## src/rtl/systolic_seq_ctrl_if.sv

```systemverilog
`default_nettype none
// ============================================================================
// Module      : systolic_seq_ctrl_if
// Description : Signal bundle between the systolic-array sequencer and its
//               neighbours (command source, operand feeder, PE array,
//               result collector).
//               master : sequencer side (drives pacing and readout signals)
//               slave  : environment side (drives start/k_len/out_ready)
// Ports       : none (signal container only)
//               start/k_len   command strobe and inner dimension K
//               out_ready     result collector accepts current row
//               busy, array_clr, feed_valid, feed_cnt, lane_en,
//               out_valid, out_row, done, err   sequencer outputs
// Revision    : 1.0 - initial release
// ============================================================================
interface systolic_seq_ctrl_if #(
    parameter int ARRAY_N = 4,
    parameter int K_MAX   = 16
);
    localparam int KW = $clog2(K_MAX + 1);
    localparam int CW = $clog2(K_MAX + 2 * ARRAY_N);
    localparam int RW = (ARRAY_N > 1) ? $clog2(ARRAY_N) : 1;

    logic               start;
    logic [KW-1:0]      k_len;
    logic               out_ready;
    logic               busy;
    logic               array_clr;
    logic               feed_valid;
    logic [CW-1:0]      feed_cnt;
    logic [ARRAY_N-1:0] lane_en;
    logic               out_valid;
    logic [RW-1:0]      out_row;
    logic               done;
    logic               err;

    modport master (
        input  start, k_len, out_ready,
        output busy, array_clr, feed_valid, feed_cnt, lane_en,
               out_valid, out_row, done, err
    );

    modport slave (
        output start, k_len, out_ready,
        input  busy, array_clr, feed_valid, feed_cnt, lane_en,
               out_valid, out_row, done, err
    );
endinterface

`default_nettype wire

```

## src/rtl/systolic_seq_ctrl.sv

```systemverilog
`default_nettype none
// ============================================================================
// Module      : systolic_seq_ctrl
// Description : Sequencer for an ARRAY_N x ARRAY_N output-accumulating
//               systolic MAC array. On start it clears the accumulators,
//               paces diagonally skewed operand injection, waits for the
//               wavefront to drain and then presents each array row to the
//               result collector over a valid/ready handshake.
// Ports       : clk    rising-edge clock
//               reset  synchronous, active-high reset
//               bus    systolic_seq_ctrl_if.master
//                      in : start, k_len, out_ready
//                      out: busy, array_clr, feed_valid, feed_cnt, lane_en,
//                           out_valid, out_row, done, err
// Revision    : 1.0 - initial release
// ============================================================================
module systolic_seq_ctrl #(
    parameter int ARRAY_N = 4,
    parameter int K_MAX   = 16
) (
    input  wire                 clk,
    input  wire                 reset,
    systolic_seq_ctrl_if.master bus
);
    localparam int KW = $clog2(K_MAX + 1);
    localparam int CW = $clog2(K_MAX + 2 * ARRAY_N);
    localparam int RW = (ARRAY_N > 1) ? $clog2(ARRAY_N) : 1;

    localparam logic [2:0] c_st_idle  = 3'd0;
    localparam logic [2:0] c_st_clear = 3'd1;
    localparam logic [2:0] c_st_feed  = 3'd2;
    localparam logic [2:0] c_st_drain = 3'd3;
    localparam logic [2:0] c_st_out   = 3'd4;

    localparam logic [KW-1:0] c_k_max      = KW'(K_MAX);
    // Modular: for ARRAY_N == 1 this is all-ones and K + (N-2) still
    // evaluates to K-1 in CW bits.
    localparam logic [CW-1:0] c_n_minus_2  = CW'(ARRAY_N - 2);
    localparam logic [CW-1:0] c_drain_last = CW'((ARRAY_N > 1) ? ARRAY_N - 2 : 0);
    localparam logic [RW-1:0] c_last_row   = RW'(ARRAY_N - 1);
    localparam bit            c_has_drain  = (ARRAY_N > 1);

    // Control state
    logic [2:0]         r_state;
    logic [CW-1:0]      r_cnt;
    logic [KW-1:0]      r_k;
    logic [RW-1:0]      r_row;

    // Registered outputs
    logic               r_busy;
    logic               r_array_clr;
    logic               r_feed_valid;
    logic [CW-1:0]      r_feed_cnt;
    logic [ARRAY_N-1:0] r_lane_en;
    logic               r_out_valid;
    logic [RW-1:0]      r_out_row;
    logic               r_done;
    logic               r_err;

    // Next-state values
    logic [2:0]         w_state_nxt;
    logic [CW-1:0]      w_cnt_nxt;
    logic [KW-1:0]      w_k_nxt;
    logic [RW-1:0]      w_row_nxt;
    logic               w_done_nxt;
    logic               w_err_nxt;
    logic               w_k_ok;
    logic [CW-1:0]      w_feed_last;
    logic               w_in_feed;
    logic               w_in_out;
    logic [ARRAY_N-1:0] w_lane_nxt;

    assign w_k_ok      = (bus.k_len != '0) && (bus.k_len <= c_k_max);
    assign w_feed_last = CW'(r_k) + c_n_minus_2;

    always_comb begin
        w_state_nxt = r_state;
        w_cnt_nxt   = r_cnt;
        w_k_nxt     = r_k;
        w_row_nxt   = r_row;
        w_done_nxt  = 1'b0;
        w_err_nxt   = 1'b0;
        case (r_state)
            c_st_idle: begin
                if (bus.start) begin
                    if (w_k_ok) begin
                        w_state_nxt = c_st_clear;
                        w_k_nxt     = bus.k_len;
                    end else begin
                        w_err_nxt = 1'b1;
                    end
                end
            end
            c_st_clear: begin
                w_state_nxt = c_st_feed;
                w_cnt_nxt   = '0;
            end
            c_st_feed: begin
                if (r_cnt == w_feed_last) begin
                    w_cnt_nxt   = '0;
                    w_row_nxt   = '0;
                    w_state_nxt = c_has_drain ? c_st_drain : c_st_out;
                end else begin
                    w_cnt_nxt = r_cnt + CW'(1);
                end
            end
            c_st_drain: begin
                // Last product lands in PE(N-1,N-1) on the final drain cycle.
                if (r_cnt == c_drain_last) begin
                    w_cnt_nxt   = '0;
                    w_row_nxt   = '0;
                    w_state_nxt = c_st_out;
                end else begin
                    w_cnt_nxt = r_cnt + CW'(1);
                end
            end
            c_st_out: begin
                // out_valid is always high in this state, so ready alone
                // marks acceptance of the current row.
                if (bus.out_ready) begin
                    if (r_row == c_last_row) begin
                        w_state_nxt = c_st_idle;
                        w_row_nxt   = '0;
                        w_done_nxt  = 1'b1;
                    end else begin
                        w_row_nxt = r_row + RW'(1);
                    end
                end
            end
            default: begin
                w_state_nxt = c_st_idle;
            end
        endcase
    end

    assign w_in_feed = (w_state_nxt == c_st_feed);
    assign w_in_out  = (w_state_nxt == c_st_out);

    // Lane i carries element k = t - i, valid for i <= t < i + K.
    for (genvar gi = 0; gi < ARRAY_N; gi++) begin : g_lane
        localparam logic [CW-1:0] c_idx = CW'(gi);
        assign w_lane_nxt[gi] = w_in_feed
                              && (w_cnt_nxt >= c_idx)
                              && (w_cnt_nxt < (c_idx + CW'(w_k_nxt)));
    end

    always_ff @(posedge clk) begin
        if (reset) begin
            r_state      <= c_st_idle;
            r_cnt        <= '0;
            r_k          <= '0;
            r_row        <= '0;
            r_busy       <= 1'b0;
            r_array_clr  <= 1'b0;
            r_feed_valid <= 1'b0;
            r_feed_cnt   <= '0;
            r_lane_en    <= '0;
            r_out_valid  <= 1'b0;
            r_out_row    <= '0;
            r_done       <= 1'b0;
            r_err        <= 1'b0;
        end else begin
            r_state      <= w_state_nxt;
            r_cnt        <= w_cnt_nxt;
            r_k          <= w_k_nxt;
            r_row        <= w_row_nxt;
            r_busy       <= (w_state_nxt != c_st_idle);
            r_array_clr  <= (w_state_nxt == c_st_clear);
            r_feed_valid <= w_in_feed;
            r_feed_cnt   <= w_in_feed ? w_cnt_nxt : '0;
            r_lane_en    <= w_lane_nxt;
            r_out_valid  <= w_in_out;
            r_out_row    <= w_in_out ? w_row_nxt : '0;
            r_done       <= w_done_nxt;
            r_err        <= w_err_nxt;
        end
    end

    assign bus.busy       = r_busy;
    assign bus.array_clr  = r_array_clr;
    assign bus.feed_valid = r_feed_valid;
    assign bus.feed_cnt   = r_feed_cnt;
    assign bus.lane_en    = r_lane_en;
    assign bus.out_valid  = r_out_valid;
    assign bus.out_row    = r_out_row;
    assign bus.done       = r_done;
    assign bus.err        = r_err;
endmodule

`default_nettype wire

```

## src/flat_wrapper.sv

```systemverilog
// flat-port wrapper written by rule: the top's interface ports become plain ports
module systolic_seq_ctrl_flat 
#(
    parameter int ARRAY_N = 4,
    parameter int K_MAX   = 16
)
  (clk, reset, bus_start, bus_k_len, bus_out_ready, bus_busy, bus_array_clr, bus_feed_valid, bus_feed_cnt, bus_lane_en, bus_out_valid, bus_out_row, bus_done, bus_err);
  systolic_seq_ctrl_if #(.ARRAY_N(ARRAY_N), .K_MAX(K_MAX)) bus_i ();
  input  wire clk;
  input  wire reset;
  input wire logic [$bits(bus_i.start)-1:0] bus_start;
  input wire logic [$bits(bus_i.k_len)-1:0] bus_k_len;
  input wire logic [$bits(bus_i.out_ready)-1:0] bus_out_ready;
  output wire logic [$bits(bus_i.busy)-1:0] bus_busy;
  output wire logic [$bits(bus_i.array_clr)-1:0] bus_array_clr;
  output wire logic [$bits(bus_i.feed_valid)-1:0] bus_feed_valid;
  output wire logic [$bits(bus_i.feed_cnt)-1:0] bus_feed_cnt;
  output wire logic [$bits(bus_i.lane_en)-1:0] bus_lane_en;
  output wire logic [$bits(bus_i.out_valid)-1:0] bus_out_valid;
  output wire logic [$bits(bus_i.out_row)-1:0] bus_out_row;
  output wire logic [$bits(bus_i.done)-1:0] bus_done;
  output wire logic [$bits(bus_i.err)-1:0] bus_err;
  assign bus_i.start = bus_start;
  assign bus_i.k_len = bus_k_len;
  assign bus_i.out_ready = bus_out_ready;
  assign bus_busy = bus_i.busy;
  assign bus_array_clr = bus_i.array_clr;
  assign bus_feed_valid = bus_i.feed_valid;
  assign bus_feed_cnt = bus_i.feed_cnt;
  assign bus_lane_en = bus_i.lane_en;
  assign bus_out_valid = bus_i.out_valid;
  assign bus_out_row = bus_i.out_row;
  assign bus_done = bus_i.done;
  assign bus_err = bus_i.err;
  systolic_seq_ctrl #(.ARRAY_N(ARRAY_N), .K_MAX(K_MAX)) u_core (.clk(clk), .reset(reset), .bus(bus_i));
endmodule
```

## config.mk

```make
export PLATFORM = ihp-sg13g2
export DESIGN_NAME = systolic_seq_ctrl_flat
export DESIGN_NICKNAME = d
export VERILOG_FILES = /design/src/rtl/systolic_seq_ctrl_if.sv /design/src/rtl/systolic_seq_ctrl.sv /design/src/flat_wrapper.sv
export SDC_FILE = /design/constraint.sdc
export NUM_CORES = 1
export LEC_CHECK = 0
export BUFFER_PORTS_ARGS = -buffer_cell sg13g2_buf_4
export CAP_MARGIN = 20
export CORE_AREA = 20 20 118 121
export DETAILED_ROUTE_END_ITERATION = 12
export DIE_AREA = 0 0 138 141
export PLACE_DENSITY = 0.64
export SKIP_LAST_GASP = 1
export SLEW_MARGIN = 20
export SYNTH_ARGS = -nofsm -noshare
export SYNTH_HDL_FRONTEND = slang
export SYNTH_SLANG_ARGS = --single-unit
```

## constraint.sdc

```tcl
create_clock -name clk -period 2.7 [get_ports clk]
set_clock_uncertainty 0.15 [all_clocks]
set_input_delay 0.27 -clock clk [delete_from_list [all_inputs] [get_ports clk]]
set_output_delay 0.27 -clock clk [all_outputs]
set_load 0.02 [all_outputs]
```

==> results of run 1 <==
## power groups by stage
stage | Combinational, mW | Clock, mW | Sequential [mW]
CTS | 0.163 | 0.245 | 0.646
detailed placement | 0.163 | 0 | 0.653
global route | 0.183 | 0.265 | 0.646
floorplan | 0.116 | 0 | 0.654
finish | 0.165 | 0.236 | 0.646
global placement | 0.162 | 0 | 0.653
## layout make-up
class | instances | area [µm²] | area share [%]
clock inverter | 1 | 5.443 | 0.1119
multi-input combinational | 244 | 2419 | 49.70
clock buffer | 9 | 130.6 | 2.685
timing repair buffer | 45 | 508.0 | 10.44
tie | 31 | 225.0 | 4.623
sequential | 31 | 1519 | 31.21
inverter | 11 | 59.88 | 1.230
## through the flow
| stage | instance area (µm²) | instances | worst slack [ns] |
|---|---|---|---|
| after floorplan | 4385 | 334 | 0.5452 |
| after global placement | 4730 | 362 | 0.4454 |
| after detailed placement | 4730 | 362 | 0.4124 |
| after CTS | 4866 | 372 | 0.4609 |
| after global routing | 4866 | 372 | 0.3091 |
| final | 4866 | 372 | 0.4694 |
## state kept, by name, indices dropped and copies added, names as in the netlist
signal and flops:
u_core.r_state 3, u_core.bus.lane_en 4, u_core.bus.out_row 2, u_core.bus.array_clr 1, u_core.r_cnt 5, u_core.r_row 2
u_core.bus.feed_valid 1, u_core.bus.busy 1, u_core.r_k 5, u_core.bus.err 1, u_core.bus.feed_cnt 5, u_core.bus.done 1
## logic make-up after synthesis
logic type	Yosys count	share of synthesized area, %
AO/OA/AOI/OAI	72	18.41
AND/OR/NAND/NOR	161	35.48
buffers and inverters	28	5.355
other	1	0.1742
flip-flops	31	36.44
multiplexers	3	1.350
XOR/XNOR	8	2.786
## layout by cell type (no fill, tap or decap), types with 3 or more instances in the layout
cell	Yosys	routed
nand3_1	19	19
or2_1	4	4
nand4_1	4	4
xor2_1	3	3
nand2b_1	14	14
a21oi_1	19	19
nand2_1	30	30
inv_1	11	12
tiehi	1	31
buf_4	1	34
dfrbpq_1	31	31
nor2_1	30	30
nor3_1	17	17
xnor2_1	5	5
o21ai_1	24	24
a221oi_1	13	13
and2_1	9	9
nor4_1	8	8
buf_1	9	20
nor2b_1	5	5
a21o_1	8	8
a22oi_1	8	8
nand3b_1	4	4
## routing by layer
layer,routed length (µm),vias up
Metal1,-,1217
Metal2,4580,1033
Metal3,3694,59
Metal4,347,0
Metal5,0,-
## worst min path at each step
stage,start,end,slack (ns)
2_1_floorplan,u_core.r_row[0],u_core.bus.done,0.16
3_3_place_gp,u_core.r_row[1],u_core.bus.done,0.19
3_5_place_dp,u_core.r_row[0],u_core.r_row[0],0.19
4_1_cts,reset,u_core.r_cnt[0],0.04
5_1_grt,reset,u_core.r_cnt[0],0.03
6_report,reset,u_core.r_cnt[0],0.05
## worst max-delay path: cells and delay by family (launching register included)
kind | cells | cell delay [ns]
compound gates | 5 | 0.84
simple gates | 2 | 0.36
flops | 1 | 0.26
mux | 1 | 0.19
buf+inv | 1 | 0.17
xor+xnor | 1 | 0.15
==> results.ini, run 1 <==
[pwr]
switchingPower_mw = 0.2230
finalPower_mw = 1.047
ir_drop_mv = 1.510
cellInternalPower_mw = 0.8240
p_seq_share_pct = 61.7
p_sw_share_pct = 21.29
pwr-share-comb_pct = 15.8
power.share.clock_pct = 22.5
power.density_mw_per_mm2 = 215.2
p_leak_nw = 314.1

[detailed_routing]
drt_iter0_markers = 175
viasPerCell = 6.207
ant_nets = 0
drc = 0
wl_per_cell_um = 23.17
drt_wl_total_mm = 8.621
first_pass_iters = 4
vias = 2309

[yosys]
avgSynthCellArea_um2 = 13.71
synthCells = 304
ys.flop_type = dfrbpq_1
ys_seq_elements = 31
synth_area_mm2 = 0.004168
yosysUniqueCellTypes = 39
yosys-top-cells-area = dfrbpq_1, nand2_1, nor2_1
yosysTopAreaCell = dfrbpq_1
synth_warnings = 1
yosysTopAreaCellShare_pct = 36.44
ys_seq_area_share_pct = 36.44
synth.most_common_cell = dfrbpq_1
netlist_top_cells_count = dfrbpq_1, nand2_1, nor2_1

[worst_setup_path]
r2r_setup_slack_ns = 0.47
critPathCaptureType = register
worstRegToRegCells = 10
slowest_stage = dfrbpq_1
cp_data_required_time_ns = 2.67
critPathMaxStageDelay_ns = 0.26
endpoint = u_core.bus.lane_en[3]
cp.arrival_ns = 2.20
path_class = reg -> reg
cp-startpoint = u_core.r_cnt[4]
crit_chain = xnor2_1 > mux2_1 > o21ai_1 > a221oi_1 > or3_1 > buf_1 > o21ai_1 > a21o_1 > a221oi_1 > or2_1
path_max_fanout = 8
cp-start-kind = register
rr_startpoint = u_core.r_cnt[4]
r2r_end = u_core.bus.lane_en[3]

[final_layout]
n_fill_cell = 582
drive_gt1_share_pct = 12.10
antennaDiodeCount = 0
synthToLayoutAreaGrowth_pct = 16.76
nets = 382
final_core_util_pct = 50.81

[clock_tree]
clk_path_buf_depth = 2
postCtsSetupBuffers = 0
clock_latency_ns = 0.23
cts_root_buf = buf_4
cts_resized = 0
path_clk_slew_ns = 0.04
cts_tree = done
cts.htree.levels = 3
cts_hold_buf = 0
numCtsBuffers = 9
clock_sinks = 31

[placement]
gp_congestion = 0.4897
port_buffers = 25
dpl.hpwl_mm = 6.758

[global_route]
grtUsageTotal_pct = 6.349
grt_max_degree = 9
grt-ovfl-total = 0
gr-usage-metal3_pct = 9.525
grtUsagemetal2_pct = 16.87
grt_pass1_wl_mm = 13.80
grt_pass1_vias = 2221
busiest_layer = Metal2
antenna_found_initial = 0
grtUsagemetal4_pct = 0

[sta]
slew_headroom_pct = 81.27
worst_slew_pin_slew_ns = 0.4695
min_period_over_period_pct = 82.61
rsz0062_at_grt = false
hold_viol = 0
setup_tns_ns = 0
drv_slew = 0
timing.fmax_ghz = 0.4483
drv_fanout = 0
period_minus_slack_ns = 2.231
holdWs_ns = 0.05315
setup_viol = 0

[flow_run]
maxCapViolations = 0

[floorplan]
start_util_pct = 43.52
dieWidth_um = 138
tap_cells = 0
boundaryPins = 26
dieArea_mm2 = 0.01946
fp.dieH_um = 141
rows = 26
core_area_mm2 = 0.009576

[status]
status = finished clean

[min_path]
hp-class = in -> reg
holdPathStages = 2

No activity file was read; power rests on OpenSTA's default activity.
==> run 2: changes to the inputs <==
- clock period: 2.7 -> 2.1 ns (I/O delays scaled with it)
==> results.ini, run 2 (synthesis results as in run 1) <==
[status]
status = finished clean

[pwr]
cellInternalPower_mw = 1.075  ; +30%
power.density_mw_per_mm2 = 264.8  ; +23%
switchingPower_mw = 0.2916  ; +31%
p_seq_share_pct = 60.8  ; -0.9 points
pwr-share-comb_pct = 17.1  ; +1.3 points
p_sw_share_pct = 21.34  ; +0.044 points
p_leak_nw = 297.4  ; -5.3%
finalPower_mw = 1.367  ; +31%
power.share.clock_pct = 22.1  ; -0.4 points
ir_drop_mv = 2.410  ; +60%

[global_route]
gr-usage-metal3_pct = 9.919  ; +0.39 points
grt_pass1_wl_mm = 14.15  ; +2.6%
grt-ovfl-total = 0  ; unchanged
busiest_layer = Metal2
grtUsageTotal_pct = 6.443  ; +0.094 points
grt_pass1_vias = 2366  ; +6.5%
grtUsagemetal2_pct = 16.77  ; -0.098 points
antenna_found_initial = 0  ; unchanged
grtUsagemetal4_pct = 0  ; unchanged
grt_max_degree = 9  ; unchanged

[detailed_routing]
drc = 0  ; unchanged
drt_wl_total_mm = 8.994  ; +4.3%
first_pass_iters = 4  ; unchanged
drt_iter0_markers = 163  ; -6.9%
wl_per_cell_um = 22.15  ; -4.4%
vias = 2473  ; +7.1%
ant_nets = 0  ; unchanged
viasPerCell = 6.091  ; -1.9%

[final_layout]
final_cells = 406  ; +9.1%
final_area_mm2 = 0.005162  ; +6.1%
layout_commonest_cell = buf_1
synthToLayoutAreaGrowth_pct = 23.86
final_cell_mix = buf_1, buf_4, tiehi
antennaDiodeCount = 0  ; unchanged
final_core_util_pct = 53.90  ; +3.1 points
nets = 416  ; +8.9%
drive_gt1_share_pct = 14.53  ; +2.4 points

[floorplan]
dieWidth_um = 138  ; unchanged
start_util_pct = 43.52  ; unchanged
fp.dieH_um = 141  ; unchanged
core_area_mm2 = 0.009576  ; unchanged
boundaryPins = 26  ; unchanged
dieArea_mm2 = 0.01946  ; unchanged
rows = 26  ; unchanged
tap_cells = 0  ; unchanged

[sta]
min_period_over_period_pct = 94.10  ; +11 points
drv_slew = 0  ; unchanged
slew_headroom_pct = 89.24  ; +8.0 points
setup_tns_ns = 0  ; unchanged
drv_fanout = 0  ; unchanged
hold_viol = 0  ; unchanged
period_minus_slack_ns = 1.976  ; -0.2545 ns
worst_slew_pin_slew_ns = 0.2698  ; -0.1998 ns
timing.fmax_ghz = 0.5061  ; +13%
setup_viol = 0  ; unchanged
holdWs_ns = 0.04778  ; -0.005366 ns
rsz0062_at_grt = true
worst_slack_ns = 0.1239  ; -0.3455 ns

[worst_setup_path]
r2r_setup_slack_ns = 0.12  ; -0.35 ns
cp.arrival_ns = 1.93  ; -0.27 ns
cp-startpoint = u_core.r_state[0]
path_max_fanout = 7  ; -1
path_class = reg -> reg
cp_data_required_time_ns = 2.06  ; -0.61 ns
cp-start-kind = register
critPathCaptureType = register
rr_startpoint = u_core.r_state[0]

[clock_tree]
cts.htree.levels = 3  ; unchanged
numCtsBuffers = 9  ; unchanged
clock_latency_ns = 0.22  ; about the same
cts_tree = done
clk_path_buf_depth = 2  ; unchanged
cts_root_buf = buf_4
clock_sinks = 31  ; unchanged
path_clk_slew_ns = 0.04  ; about the same

[placement]
dpl.hpwl_mm = 7.241  ; +7.1%
port_buffers = 25  ; unchanged
place_ws_ns = 0.03967  ; -0.3728 ns
gp_congestion = 0.4891  ; -0.12%
placed_cells = 390  ; +7.7%
placed_area_mm2 = 0.004962  ; +4.9%

[min_path]
hp-start = bus_out_ready
hp-class = in -> reg

[flow_run]
maxCapViolations = 0  ; unchanged

[run 2: worst paths after layout]
kind,depth (start not counted),endpoint
worst min register to register,2,u_core.r_row[0]
worst max register to register,10,u_core.bus.lane_en[3]
worst min-delay path,3,u_core.r_row[0]
worst max-delay path,10,u_core.bus.lane_en[3]
[run 2: layout make-up]
type / instances / area [µm²]
Tie cell: 31 / 225.0
Clock inverter: 1 / 5.443
Fill cell: 577 / 4414
Sequential cell: 31 / 1520
Timing Repair Buffer: 79 / 794.7
Clock buffer: 9 / 130.6
Inverter: 11 / 59.88
Multi-Input combinational cell: 244 / 2426
[run 2: worst max-delay path, stage by stage, from the launching register on]
cell and delay, ns:
dfrbpq_1 0.24, nor2_2 0.17, a21oi_1 0.11, nor4_2 0.22, buf_2 0.15, nand4_1 0.13
nand3b_1 0.15, nor4_1 0.08, nor4_1 0.21, a221oi_1 0.13, or2_1 0.12
[run 2: routing by layer]
layer,wire (µm),part of all wire (%)
Metal4,360,4.0
Metal5,0,0
Metal3,3924,44
Metal2,4709,52
[run 2: power groups by stage]
stage / sequential [mW] / combinational [mW] / clock (mW)
6_report: 0.831 / 0.234 / 0.302
5_1_grt: 0.831 / 0.256 / 0.338
4_1_cts: 0.831 / 0.226 / 0.313
3_5_place_dp: 0.840 / 0.224 / 0
3_3_place_gp: 0.840 / 0.222 / 0
2_1_floorplan: 0.841 / 0.149 / 0
[run 2: what timing repair did]
item                       in CTS  in global routing
setup endpoints to repair       0                  3
hold endpoints to repair        5                  0
gates resized for setup         0                  3
setup buffers                   0                  5
hold buffers                    1                  0
